`src/rtl/chase_pkg.sv`:
```
// Shared types and helpers for the chase steering controller.
// Holds the FSM state encoding, the latched frame payload and duty saturation.
package chase_pkg;

  localparam int unsigned DUTY_W = 8;
  localparam int unsigned XF_W   = 11;
  localparam int unsigned ERR_W  = 12;

  typedef enum logic [1:0] {
    IDLE   = 2'd0,
    SEARCH = 2'd1,
    TRACK  = 2'd2,
    STOP   = 2'd3
  } chase_state_e;

  typedef struct packed {
    logic            valid;
    logic            near;
    logic [XF_W-1:0] x;
  } frame_sample_t;

  // Signed add clamped to the unsigned duty range 0..2**DUTY_W-1.
  function automatic logic [DUTY_W-1:0] sat_add(input logic signed [ERR_W-1:0] a,
                                                 input logic signed [ERR_W-1:0] b);
    logic signed [ERR_W:0] sum;
    sum = (ERR_W+1)'(a) + (ERR_W+1)'(b);
    if (sum[ERR_W])
      return '0;
    else if (|sum[ERR_W-1:DUTY_W])
      return '1;
    else
      return sum[DUTY_W-1:0];
  endfunction

endpackage

```
`src/rtl/chase_steer_motor_pwm.sv`:
```
// Single motor PWM channel: prescaler, 8-bit period counter and a duty
// value that is only picked up at the period boundary so pulses never tear.
module motor_pwm
  import chase_pkg::*;
#(
  parameter int unsigned PWM_DIV = 254
) (
  input  logic              clk,
  input  logic              rst_in,
  input  logic [DUTY_W-1:0] duty,
  output logic              pwm
);

  localparam int unsigned PRE_W = (PWM_DIV > 1) ? $clog2(PWM_DIV) : 1;

  logic [PRE_W-1:0]  presc;
  logic [DUTY_W-1:0] pc;
  logic [DUTY_W-1:0] active_duty;
  logic              step_c;
  logic              wrap_c;

  assign step_c = (presc == PRE_W'(PWM_DIV - 1));
  assign wrap_c = step_c && (pc == '1);

  always_ff @(posedge clk or posedge rst_in) begin
    if (rst_in) begin
      presc       <= '0;
      pc          <= '0;
      active_duty <= '0;
      pwm         <= 1'b0;
    end else begin
      presc <= step_c ? '0 : presc + PRE_W'(1);
      if (step_c)
        pc <= pc + DUTY_W'(1);
      if (wrap_c)
        active_duty <= duty;
      pwm <= (pc < active_duty);
    end
  end

endmodule

```
`src/rtl/chase_steer_ctrl.sv`:
```
// Per-frame blob follower: samples tracker centroid/radius on vsync fall,
// runs search/track/stop and drives two differential motor PWM channels.
module chase_steer_ctrl
  import chase_pkg::*;
#(
  parameter int unsigned H_ACTIVE    = 1024,
  parameter int unsigned H_CENTER    = 512,
  parameter int unsigned MIN_RADIUS  = 4,
  parameter int unsigned STOP_RADIUS = 60,
  parameter int unsigned BASE_DUTY   = 128,
  parameter int unsigned SEARCH_DUTY = 80,
  parameter int unsigned KP_SHIFT    = 1,
  parameter int unsigned ALPHA_SHIFT = 1,
  parameter int unsigned LOST_FRAMES = 8,
  parameter int unsigned PWM_DIV     = 254
) (
  input  logic        clk,
  input  logic        rst_in,
  input  logic        en,
  input  logic        vsync,
  input  logic [31:0] x_center,
  input  logic [23:0] radius,
  output logic        pwm_left,
  output logic        pwm_right,
  output logic        dir_left,
  output logic        dir_right,
  output logic [1:0]  state,
  output logic        frame_stb
);

  localparam int unsigned LOST_W = $clog2(LOST_FRAMES + 1);

  logic                     vsync_q;
  logic                     fall_c;
  frame_sample_t            smp;
  chase_state_e             state_q, state_d;
  logic [XF_W-1:0]          x_filt, x_filt_d;
  logic [LOST_W-1:0]        lost_cnt, lost_d;
  logic signed [ERR_W-1:0]  x_s, xf_s, diff_c, x_iir_c, err_c, adj_c, base_c;
  logic [DUTY_W-1:0]        duty_l, duty_r, duty_l_c, duty_r_c;
  logic                     dir_l_c, dir_r_c;

  assign fall_c = vsync_q & ~vsync;
  assign state  = state_q;

  // Frame edge detect and sample latch; validity is judged on full input width.
  always_ff @(posedge clk or posedge rst_in) begin
    if (rst_in) begin
      vsync_q   <= 1'b0;
      frame_stb <= 1'b0;
      smp       <= '0;
    end else begin
      vsync_q   <= vsync;
      frame_stb <= fall_c;
      if (fall_c) begin
        smp.valid <= (radius >= 24'(MIN_RADIUS)) && (x_center < 32'(H_ACTIVE));
        smp.near  <= (radius >= 24'(STOP_RADIUS));
        smp.x     <= x_center[XF_W-1:0];
      end
    end
  end

  assign x_s     = signed'({1'b0, smp.x});
  assign xf_s    = signed'({1'b0, x_filt});
  assign diff_c  = x_s - xf_s;
  assign x_iir_c = xf_s + (diff_c >>> ALPHA_SHIFT);

  always_ff @(posedge clk or posedge rst_in) begin
    if (rst_in) begin
      state_q  <= IDLE;
      x_filt   <= XF_W'(H_CENTER);
      lost_cnt <= '0;
    end else begin
      state_q  <= state_d;
      x_filt   <= x_filt_d;
      lost_cnt <= lost_d;
    end
  end

  // Next state; only frame strobes advance the FSM, en low overrides at once.
  always_comb begin
    state_d  = state_q;
    x_filt_d = x_filt;
    lost_d   = lost_cnt;
    if (!en) begin
      state_d = IDLE;
      lost_d  = '0;
    end else if (frame_stb) begin
      case (state_q)
        IDLE: state_d = SEARCH;
        SEARCH: begin
          if (smp.valid) begin
            x_filt_d = smp.x;
            lost_d   = '0;
            state_d  = smp.near ? STOP : TRACK;
          end
        end
        TRACK, STOP: begin
          if (smp.valid) begin
            x_filt_d = x_iir_c[XF_W-1:0];
            lost_d   = '0;
            state_d  = smp.near ? STOP : TRACK;
          end else if (lost_cnt == LOST_W'(LOST_FRAMES - 1)) begin
            lost_d  = '0;
            state_d = SEARCH;
          end else begin
            lost_d = lost_cnt + LOST_W'(1);
          end
        end
        default: state_d = IDLE;
      endcase
    end
  end

  assign err_c  = xf_s - signed'(ERR_W'(H_CENTER));
  assign adj_c  = err_c >>> KP_SHIFT;
  assign base_c = signed'(ERR_W'(BASE_DUTY));

  // Motor command from the settled state; steering is proportional to offset.
  always_comb begin
    duty_l_c = '0;
    duty_r_c = '0;
    dir_l_c  = 1'b1;
    dir_r_c  = 1'b1;
    case (state_q)
      SEARCH: begin
        duty_l_c = DUTY_W'(SEARCH_DUTY);
        duty_r_c = DUTY_W'(SEARCH_DUTY);
        dir_r_c  = 1'b0;
      end
      TRACK: begin
        duty_l_c = sat_add(base_c, adj_c);
        duty_r_c = sat_add(base_c, -adj_c);
      end
      default: ;
    endcase
  end

  always_ff @(posedge clk or posedge rst_in) begin
    if (rst_in) begin
      duty_l    <= '0;
      duty_r    <= '0;
      dir_left  <= 1'b0;
      dir_right <= 1'b0;
    end else begin
      duty_l    <= duty_l_c;
      duty_r    <= duty_r_c;
      dir_left  <= dir_l_c;
      dir_right <= dir_r_c;
    end
  end

  motor_pwm #(.PWM_DIV(PWM_DIV)) u_pwm_left (
    .clk    (clk),
    .rst_in (rst_in),
    .duty   (duty_l),
    .pwm    (pwm_left)
  );

  motor_pwm #(.PWM_DIV(PWM_DIV)) u_pwm_right (
    .clk    (clk),
    .rst_in (rst_in),
    .duty   (duty_r),
    .pwm    (pwm_right)
  );

endmodule

```
`config.mk`:
```
export PLATFORM = ihp-sg13g2
export DESIGN_NAME = chase_steer_ctrl
export DESIGN_NICKNAME = d
export VERILOG_FILES = /design/src/rtl/chase_pkg.sv /design/src/rtl/chase_steer_motor_pwm.sv /design/src/rtl/chase_steer_ctrl.sv
export SDC_FILE = /design/constraint.sdc
export NUM_CORES = 1
export LEC_CHECK = 0
export BUFFER_PORTS_ARGS = -buffer_cell sg13g2_buf_2
export CORE_UTILIZATION = 40
export CTS_BUF_LIST = sg13g2_buf_4
export DETAILED_ROUTE_END_ITERATION = 7
export PLACE_DENSITY = 0.57
export SYNTH_ARGS = -nofsm -noshare
export SYNTH_HDL_FRONTEND = slang
export SYNTH_SLANG_ARGS = --single-unit
```
`constraint.sdc`:
```
create_clock -name clk -period 4.8 [get_ports clk]
set_input_delay 0.48 -clock clk [delete_from_list [all_inputs] [get_ports clk]]
set_output_delay 0.48 -clock clk [all_outputs]
set_load 0.005 [all_outputs]
```
[Word-level counts from Yosys, hierarchy flattened]
Index checks and enable logic that the tools add are counted.
Operators by class
  $add $sub $neg: 11
  order comparisons: 5
  equal/unequal tests: 14
  mux-type cells: 25
  bitwise logic cells: 2
  reduce and logical (&&, ||, !) cells: 11
Operators by type and width (number)
  $mux 8: 6
  $add 8x1->8 const B: 4
  $eq 8x8->1 const B: 4
  $lt 32x11->1 const B: 1
  $pmux 8 s2: 2
  $ge 24x3->1 const B: 1
  $ge 24x6->1 const B: 1
  $mux 11: 2
  $pmux 11 s2: 1
  $mux 4: 5
  $lt 8x8->1: 2
  $add 9x12->13 const A: 1
  $add 9x11->12 const A: 1
  $neg 11->12: 1
  $sub 11x10->12 const B: 1
  $sub 11x11->12: 1
  $add 11x11->11: 1
  $mux 2: 5
  $pmux 4 s2: 1
  $reduce_or 4->1: 2
  $pmux 2 s3: 1
  $reduce_and 3->1: 2
  $reduce_and 5->1: 1
  $add 4x1->4 const B: 1
  15 further kinds: 20
Word-level totals
  bits in registers: 100
  logic and storage cells: 88

[Logic depth before layout (Yosys ltp)]
Gate-level depths: netlist of the first run.
  depth in word-level cells: 7
  mapped depth: 15
  gate-level depth less buffers: 11

[By module]
From an unflattened synthesis of the first run, not the netlist that was laid out.
Second synthesis, totals
  cell total of the unflattened synthesis: 696
  area, all modules: 10725.9 um2
By module, submodules not included
  chase_steer_ctrl: times used 1, cells each 470, area an instance 6480.4 um2, sequential area each 2449.4 um2
  motor_pwm: times used 2, cells each 113, area an instance 2122.7 um2, sequential area each 1224.7 um2

[Worst setup path before layout of the first run]
OpenSTA, ideal clock, no wires.
  path kind: register -> register
  start point: register smp[0] (netlist name)
  end point: register x_filt[9]
  arrival: 1858 ps
  required time: 4680 ps
  path slack: 2822 ps
  cell stages (with the launch flop): 14
  buffers on the path: 2
  cells stage by stage: dfrbpq_1 -> buf_16 -> nand2b_2 -> a221oi_1 -> a21o_2 -> a221oi_1 -> buf_4 -> o21ai_1 -> nand3_1 -> nand2_2 -> mux2_2 -> xor2_1 -> a221oi_1 -> and4_1
Between the ends
  cells in the longest elaborated chain, start to end: 4
RTL lines
  start, declared: line chase_steer_ctrl.sv:35  | frame_sample_t smp;
  $sub 11x11->12: line chase_steer_ctrl.sv:65  | assign diff_c = x_s - xf_s;
  $add 11x11->11: line chase_steer_ctrl.sv:66  | assign x_iir_c = xf_s + (diff_c >>> ALPHA_SHIFT);
  $mux 11: line chase_steer_ctrl.sv:99  | if (smp.valid) begin
  $pmux 11 s2: line chase_steer_ctrl.sv:89  | case (state_q)
  end signal, assigned: line chase_steer_ctrl.sv:71  | x_filt <= XF_W'(H_CENTER);
  end signal, assigned: line chase_steer_ctrl.sv:75  | x_filt <= x_filt_d;
  end, declared: line chase_steer_ctrl.sv:37  | logic [XF_W-1:0] x_filt, x_filt_d;
No other way between the ends. The select of a mux whose other input is x is not followed.
A chain may end at the register's enable or synchronous reset.

[Final worst setup path of the first run]
  start point: register x_filt[2]
  end point: register x_filt[10]
Between the ends
  cells in the longest elaborated chain, start to end: 4
RTL lines (line)
  $sub 11x11->12: chase_steer_ctrl.sv:65
  $add 11x11->11 *: chase_steer_ctrl.sv:66
  $mux 11 *: chase_steer_ctrl.sv:99
  $pmux 11 s2 *: chase_steer_ctrl.sv:89
Every way passes the cells marked *; elsewhere a longest branch is shown, timed or not. The select of a mux whose other input is x is not followed.

==> run metrics, run 1 <==
Synth top cells by count dfrbpq_1, o21ai_1, nand2_1; DR WL Metal4 approximately 500 um; DRC 0; RSZ-0062 raised after global routing false; clk buf depth 2; sw frac between 15 and 20%; Rel. slew slack 83.3%; R2R depth 13; final setup margin 2.15 ns; clock skew between 0.015 and 0.02 ns; WS Path Type flip-flop to flip-flop; largest cells by area after synthesis dfrbpq_1, o21ai_1, nand2_1, xnor2_1, a21oi_1; CTS root buffer buf_4; gr ovfl total 0; VDD IR max 3.15 mV; total core area approximately 0.027 sq mm; Routed WL per cell between 20 and 25 um; failing checks fanout limit; Routed WL approximately 19000 um; synth warn 1; Hold Crit Class input pin to flip-flop; number of diodes 0; Final Cell Area ~0.012 sq mm; Distinct cells, synth 41; FMAX about 380 MHz; routed length on Metal3 8200 um; post-CTS setup buffers 0; final setup violation count 0; Metal2 Wirelength roughly 10000 um; Worst-Margin Slew approximately 0.42 ns; DR vias just over 5000; Starting Density 41.0%; Die Height about 200 um; Final period util a little under three fifths; clock power share 20.3%; initial DRC count 373; crit path time final between 2 and 3 ns; Comb power frac just over 8%; Yosys top cell by area dfrbpq_1; Antenna Nets Post-Route 0; DP Worst Slack approximately 2.2 ns; switching power between 0.2 and 0.3 mW; reg2reg setup slack approximately 2.2 ns; initial antenna violation count 0; max-fanout violation count 1; Max Cap Violations 0; DP HPWL approximately 15000 um; sequential-to-total area share from yosys stat approximately 44%; final hold vios 0; vias in the first global route 5199; cts hold-fix bufs 0; Crit. End Element flip-flop; GPL Wtd Cong about 0.5; CP max FO 6; arrival time worst endpoint 2.81 ns; P&R area growth vs syn 6.61%; Cell Int Power about 1.3 mW; Post-Syn Area 0.0110 sq mm; #FFs+latches synth 100; register share of total power between 70% and 80%; top_reg_cell synth dfrbpq_1; IO Pins 67; P per Cell Area 136 mW/mm^2; clk sink count 100; all-layer global routing usage about 6.6%; post-route insts no fill between 800 and 900; status complete, but fails checks; max-slew violations 0; NumNets Final 859; crit path launch type flip-flop; LEAKAGE between 900 and 1000 nW; most common cell in the netlist dfrbpq_1; Post-CTS Resized 0; Synth Instances about 710; Hold Slack about 0.27 ns; syn avg cell area around 15 sq um; via/cell ratio between 6 and 7; utilization after layout about 44%; hold path startpoint vsync; Area after DPL between 0.01 and 0.015 sq mm; dpl cells 780; Taps Inserted 0; Worst Hold Endpoint vsync_q$_DFF_PP0_; Skew-Pair Late Insertion Delay just over 0.3 ns; first-pass GRT wire length roughly 31000 um; reg-to-reg critical path startpoint x_filt[2]$_DFFE_PP0P_; Clock Pin Slew Worst Setup and Hold Paths roughly 0.06 ns; drt pass-1 iters 4; port buffer count 64; Die ar. 0.0405 sq mm; CTS H-tree depth 4; Synth top area share 44.4%; Rows 43; Chip Width a little over 200 um; share of cells above drive strength 1 12.4%; Syn Nets 773; reg2reg end x_filt[10]$_DFFE_PP0P_; critical path required time roughly 5.0 ns; post-route setup TNS 0 ns; TritonCTS buffer count 17; CTS tree built; Design Power 1.60 mW; WHS Path Cells 1; pin count of the biggest net entering global routing 17
-- power groups by stage --
stage / Combinational (mW) / Clock [mW] / Sequential [mW]
after global routing: 0.147 / 0.371 / 1.14
after detailed placement: 0.132 / 0 / 1.16
after floorplan: 0.109 / 0 / 1.16
after global placement: 0.128 / 0 / 1.16
after CTS: 0.132 / 0.339 / 1.14
final: 0.132 / 0.325 / 1.14
-- per-layer routing --
layer	track usage, %	up-vias	part of all wire, %
Metal5	0	-	0
Metal4	0	2	2.6
Metal3	10.5	100	43
Metal2	16.3	2274	55
Metal1	-	2723	-
-- layout by cell type, fill, tap and decap left out, types with 2 or more instances in the layout --
cell type / n
dfrbpq_1: 100
o21ai_1: 75
nand2_1: 73
buf_2: 64
nor2_1: 54
buf_1: 50
inv_1: 49
a21oi_1: 45
xnor2_1: 31
nand3_1: 24
mux2_1: 22
xor2_1: 20
nor2b_1: 18
nor3_1: 18
a22oi_1: 18
buf_4: 17
nand2b_1: 16
a221oi_1: 16
and2_1: 15
nor4_1: 12
nand4_1: 12
a21o_1: 11
or2_1: 10
and4_1: 6
nand3b_1: 5
or4_1: 3
nand2b_2: 3
a21o_2: 3
a21oi_2: 3
or3_1: 3
nor3_2: 2
nand2_2: 2
inv_2: 2
and3_1: 2
-- layout make-up --
cell class                 count  area, sq um
fill                        1625        15100
multi-input combinational    526         5390
sequential                   100         4900
timing repair buffer         114          943
clock buffer                  17          247
inverter                      39          216
clock inverter                12         65.3
tie                            1         7.26
-- state kept, by name (all words and copies together), names as in the netlist, 8 cells and up --
| name | cells |
|---|---|
| u_pwm_left.pc | 8 |
| u_pwm_right.pc | 8 |
| u_pwm_right.presc | 8 |
| u_pwm_right.active_duty | 8 |
| x_filt | 11 |
| duty_l | 8 |
| duty_r | 8 |
| smp | 13 |
| u_pwm_left.presc | 8 |
| u_pwm_left.active_duty | 8 |
-- worst max-delay path: stages, from the launching register on --
cell	delay, ns
dfrbpq_1	0.23
buf_1	0.14
buf_1	0.13
nand2b_2	0.08
a21oi_1	0.09
a21o_2	0.17
a221oi_1	0.36
mux2_1	0.24
or4_1	0.16
a22oi_1	0.16
nand4_1	0.39
a21oi_2	0.13
o21ai_1	0.09
a221oi_1	0.13
-- worst max-delay path by stage --
| stage | startpoint | to | slack, ns |
|---|---|---|---|
| 6_report | x_filt[2]$_DFFE_PP0P_ | x_filt[10]$_DFFE_PP0P_ | 2.15 |
| 5_1_grt | x_filt[2]$_DFFE_PP0P_ | x_filt[10]$_DFFE_PP0P_ | 1.86 |
| 4_1_cts | x_filt[2]$_DFFE_PP0P_ | x_filt[10]$_DFFE_PP0P_ | 2.16 |
| 3_5_place_dp | x_filt[2]$_DFFE_PP0P_ | x_filt[10]$_DFFE_PP0P_ | 2.19 |
| 3_3_place_gp | x_filt[3]$_DFFE_PP0P_ | x_filt[10]$_DFFE_PP0P_ | 2.26 |
| 2_1_floorplan | rst_in | dir_left$_DFF_PP0_ | 2.39 |
-- logic make-up after synthesis --
| kind of cell | count (synthesis) | share of synthesized area (%) |
|---|---|---|
| buffers and inverters | 86 | 6.72 |
| flip-flops | 100 | 44.4 |
| multiplexers | 23 | 3.80 |
| AND/OR/NAND/NOR | 281 | 22.6 |
| other | 1 | 0.0657 |
| XOR/XNOR | 51 | 6.70 |
| AO/OA/AOI/OAI | 171 | 15.8 |
Note: power is estimated with default switching activity, not from simulation.
==> run 2, diff against run 1 <==
Clock period 4.8 ns to 2.58 ns, I/O delays scaled along.
==> run 2 against run 1 <==
Sequential share of layout area decreased by 0.13 points. Clock power increased by 86%. Combinational power increased by 85%. Sequential power increased by 87%. Global-route usage increased by 0.051 points. Utilization increased by 0.14 points. Worst setup slack got worse by 1.9 ns. First-iteration DRC count decreased by 34%. Worst hold slack got worse by 0.16 ns. Final cell count increased by 0.49%. Via count decreased by 0.80%. Final area increased by 0.32%. The run still ends with fanout limit unresolved. Largest power group unchanged.
==> run metrics, run 2 (synthesis results as in run 1) <==
reg2reg setup slack ~0.28 ns; share of cells above drive strength 1 between 10% and 20%; Final period util approximately 89%; Rows 43; drt pass-1 iters 4; total core area between 0.02 and 0.03 sq mm; CP max FO 7; Routed WL just under 20000 um; Final Cell Area 0.0118 sq mm; crit path launch type flip-flop; CTS root buffer buf_4; hold path startpoint x_center[4]; Routed WL per cell between 20 and 25 um; top flop regs smp: 13 flops, x_filt: 11 flops; clk sink count 100; failing checks fanout limit; Hold Crit Class input pin to flip-flop; DRC 0; max-fanout violation count 1; RSZ-0062 raised after global routing false; status complete, but fails checks; LEAKAGE about 990 nW; via/cell ratio between 6 and 7; Fillers 1656; Rel. slew slack between 80 and 90%; Die ar. 0.0405 sq mm; dpl cells slightly below 800; VDD IR max between 3 and 4 mV; P per Cell Area approximately 250 mW/mm^2; clock skew 0.0129 ns; Area after DPL around 0.011 sq mm; Antenna Nets Post-Route 0; Post-CTS Resized 0; max reg flops 13; Clock Pin Slew Worst Setup and Hold Paths roughly 0.060 ns; NumNets Final approximately 860; clk buf depth 2; gr ovfl total 0; post-route setup TNS 0 ns; GPL Wtd Cong between 0.5 and 0.6; IO Pins 67; Max Cap Violations 0; arrival time worst endpoint between 2 and 2.5 ns; initial DRC count roughly 250; final hold vios 0; Worst-Margin Slew 0.424 ns; vias in the first global route 5236; post-route insts no fill 813; FMAX approximately 430 MHz; Taps Inserted 0; all-layer global routing usage under 10%; max-slew violations 0; final setup violation count 0; DP HPWL ~15000 um; Die Height just over 200 um; DP Worst Slack 0.331 ns; CP startpoint smp[2]$_DFFE_PP0P_; crit path time final 2.30 ns; CTS tree built; CTS H-tree depth 4; commonest cells after routing, fill and taps aside dfrbpq_1, o21ai_1, nand2_1; port buffer count 64; number of diodes 0; Chip Width a little over 200 um; commonest non-fill, non-tap cell in the layout dfrbpq_1; Skew-Pair Late Insertion Delay between 0.3 and 0.4 ns; post-CTS setup buffers 0; first-pass GRT wire length 31500 um; reg-to-reg critical path startpoint smp[2]$_DFFE_PP0P_; critical path required time ~2.8 ns; P&R area growth vs syn 6.95%; cts hold-fix bufs 0; DR vias between 5000 and 6000; pin count of the biggest net entering global routing 17; TritonCTS buffer count 17; initial antenna violation count 0; Biggest register smp; Crit. End Element flip-flop; WS Path Type flip-flop to flip-flop; final setup margin ~0.28 ns; Starting Density approximately two fifths
run 2: stage by stage:
stage                     utilization, %  power (mW)  hold WS [ns]
after detailed placement            42.7        2.40         0.260
after global placement              42.7        2.39         0.259
after floorplan                        -        2.35         0.253
final                               43.9        2.98         0.104
after global routing                43.9        3.09        0.0711
after CTS                           43.8        3.00        0.0190
run 2: power by group:
group	internal [mW]	total (mW)	switching [mW]
clock	0.255	0.605	0.349
sequential	2.10	2.13	0.0255
combinational	0.109	0.244	0.135
total	2.47	2.98	0.510
run 2: per-layer routing:
metal   vias to the layer above  wire (um)  global-route usage [%]  part of all wire (%)
Metal5                        -         15                       0                 0.078
Metal4                        3        531                   0.122                   2.8
Metal3                       90       8040                    10.2                    42
Metal2                     2242      10700                    16.8                    55
Metal1                     2723          -                       -                     -
run 2: final timing paths:
kind	to	cells past startpoint
min reg2reg	u_pwm_left.active_duty[7]$_DFFE_PP0P_	2
max reg2reg	x_filt[10]$_DFFE_PP0P_	13
max	x_filt[10]$_DFFE_PP0P_	13
min	smp[4]$_DFFE_PP0P_	3
max in group asynchronous	smp[6]$_DFFE_PP0P_	5
min in group asynchronous	u_pwm_left.presc[0]$_DFF_PP0_	2
run 2: final cells by class:
class / instances / area, sq um / area share, %
clock inverter: 12 / 65.3 / 0.553
multi-input combinational: 526 / 5390 / 45.7
timing repair buffer: 118 / 982 / 8.31
clock buffer: 17 / 247 / 2.09
inverter: 39 / 216 / 1.83
sequential: 100 / 4900 / 41.5
tie: 1 / 7.26 / 0.0615
run 2: critical path, cell delays in order (launching register included):
cell      delay (ns)
dfrbpq_1        0.26
buf_1           0.17
inv_1           0.12
a221oi_1        0.17
nand4_1         0.26
a22oi_1         0.15
nand2b_1        0.13
mux2_1          0.18
a221oi_1        0.13
nand4_1         0.14
buf_1           0.16
a21oi_2         0.09
o21ai_1         0.08
a221oi_1        0.12
==> run 3, diff against run 2 <==
Settings changed: ABC_AREA set to 0, CTS_CLUSTER_SIZE set to 4, PLACE_DENSITY 0.57 to 0.6.
Clock period 2.58 ns to 1.85 ns, I/O delays scaled along.
==> run 3 against run 2 <==
The flow finishes with violations (fanout limit, setup timing). Non-clock buffer count grew 95. Final cell count grew 12%. Total power grew 42%. Via count grew 7.9%.
==> run metrics, run 3 (synthesis results as in run 1) <==
max reg flops 13; reg2reg setup slack -0.14 ns; final setup margin -0.143 ns; final hold vios 0; via/cell ratio approximately 6; TritonCTS buffer count 17; share of cells above drive strength 1 15.7%; hold path startpoint x_center[2]; RSZ-0062 raised after global routing true; Final period util 108%; pin count of the biggest net entering global routing 17; first-pass GRT wire length around 33000 um; Cell Int Power roughly 3.5 mW; routed length on Metal3 a little over 8000 um; total core area 0.0269 sq mm; clk sink count 100; DP HPWL 16200 um; register share of total power a little over two thirds; switching power about 0.74 mW; top flop regs smp: 13 flops, x_filt: 11 flops; Rows 43; IO Pins 67; vias in the first global route between 5000 and 6000; Routed WL per cell between 20 and 25 um; Routed WL a little over 20000 um; Crit. End Element flip-flop; clk buf depth 2; FMAX between 500 and 600 MHz; VDD IR max ~3.2 mV; CP max FO 6; status complete, but fails checks; commonest non-fill, non-tap cell in the layout buf_1; Skew-Pair Late Insertion Delay 0.31 ns; Biggest register smp; reg-to-reg critical path startpoint smp[0]$_DFFE_PP0P_; Taps Inserted 0; post-route setup TNS -0.607 ns; register area 0.00491 sq mm; CTS H-tree depth 4; clock skew between 0.015 and 0.02 ns; drt pass-1 iters 4; Design Power approximately 4.2 mW; CTS tree built; port buffer count 64; arrival time worst endpoint around 2.2 ns; number of diodes 0; failing checks fanout limit, setup timing; DR vias 5460; post-route insts no fill 911; P per Cell Area ~330 mW/mm^2; Rel. slew slack between 80% and 90%; Clock Pin Slew Worst Setup and Hold Paths ~0.070 ns; Comb power frac about a tenth; commonest cells after routing, fill and taps aside buf_1, dfrbpq_1, buf_2; Chip Width just over 200 um; dpl cells ~850; Hold Crit Class input pin to flip-flop; DR WL Metal4 658 um; WHS Path Cells 3; multi-input logic area approximately 0.0055 sq mm; Antenna Nets Post-Route 0; LEAKAGE roughly 930 nW; crit path launch type flip-flop; sw frac between 15 and 20%; Die ar. between 0.04 and 0.05 sq mm; R2R depth 14; Starting Density between 40% and 50%; initial antenna violation count 0; Worst Hold Endpoint smp[2]$_DFFE_PP0P_; Metal2 Wirelength around 12000 um; all-layer global routing usage approximately 7%; WS Path Type flip-flop to flip-flop; Max Cap Violations 0; final setup violation count 5; DP Worst Slack -0.161 ns; clock power share about a fifth; Worst-Margin Slew a little over 0.3 ns; max-slew violations 0; gr ovfl total 0; crit path time final about 2.0 ns; critical path required time ~2.0 ns; Die Height between 200 and 250 um; GPL Wtd Cong around 0.46; DRC 0; P&R area growth vs syn 15.0%; NumNets Final ~960; Fillers between 1500 and 2000; initial DRC count between 200 and 300; CTS root buffer buf_4; top sig layer Metal4; max-fanout violation count 1; reg2reg end x_filt[10]$_DFFE_PP0P_; Hold Slack ~0.03 ns
-- run 3: through the flow --
step | utilization, % | cell area [sq um]
after floorplan | - | 11100
after global placement | 44.8 | 12000
after detailed placement | 44.8 | 12000
after CTS | 46.5 | 12500
after global routing | 47.2 | 12700
final | 47.2 | 12700
-- run 3: critical path, cell delays in order, from the launching register on --
cell	delay, ns
dfrbpq_2	0.19
nand2b_2	0.12
a221oi_1	0.19
buf_1	0.12
buf_1	0.07
a21oi_1	0.12
a22oi_1	0.13
or2_1	0.11
nor2_1	0.04
a221oi_1	0.21
nand4_1	0.17
buf_4	0.13
a21oi_2	0.07
o21ai_1	0.08
a221oi_1	0.13
-- run 3: metal layers --
metal   GRT usage, %  vias to the layer above
Metal4        0.0774                        0
Metal2          17.8                     2414
Metal1             -                     2924
Metal3          10.4                      122
Metal5             0                        -
-- run 3: how the worst max path moves through the flow --
| stage | start | endpoint | slack, ns | cells past startpoint |
|---|---|---|---|---|
| 6_report | smp[0]$_DFFE_PP0P_ | x_filt[10]$_DFFE_PP0P_ | -0.14 | 14 |
| 5_1_grt | smp[0]$_DFFE_PP0P_ | x_filt[8]$_DFFE_PP0P_ | -0.34 | 14 |
| 4_1_cts | smp[0]$_DFFE_PP0P_ | x_filt[9]$_DFFE_PP1P_ | -0.15 | 12 |
| 3_5_place_dp | smp[2]$_DFFE_PP0P_ | x_filt[10]$_DFFE_PP0P_ | -0.16 | 13 |
| 3_3_place_gp | smp[0]$_DFFE_PP0P_ | x_filt[10]$_DFFE_PP0P_ | -0.12 | 14 |
| 2_1_floorplan | smp[0]$_DFFE_PP0P_ | x_filt[9]$_DFFE_PP1P_ | -0.08 | 13 |
-- run 3: area by class of cell --
type	instances	share of cell area (%)
Sequential cell	100	38.6
Tie cell	1	0.0572
Clock buffer	17	1.94
Clock inverter	15	0.643
Inverter	39	1.71
Multi-Input combinational cell	526	42.9
Timing Repair Buffer	213	14.0
-- run 3: power groups by stage --
stage,combinational [mW],sequential [mW],clock (mW)
2_1_floorplan,0.283,2.99,0
4_1_cts,0.387,2.96,0.898
3_5_place_dp,0.375,3.01,0
5_1_grt,0.434,2.96,0.990
3_3_place_gp,0.364,3.00,0
6_report,0.395,2.97,0.862
-- run 3: timing repair --
item | 4_1_cts | 5_1_grt
pin swaps | 12 | 20
hold buffers | 1 | 2
setup endpoints to repair | 11 | 30
resized for setup | 13 | 12
setup buffers | 10 | 12
endpoints found under the hold margin | 1 | 2
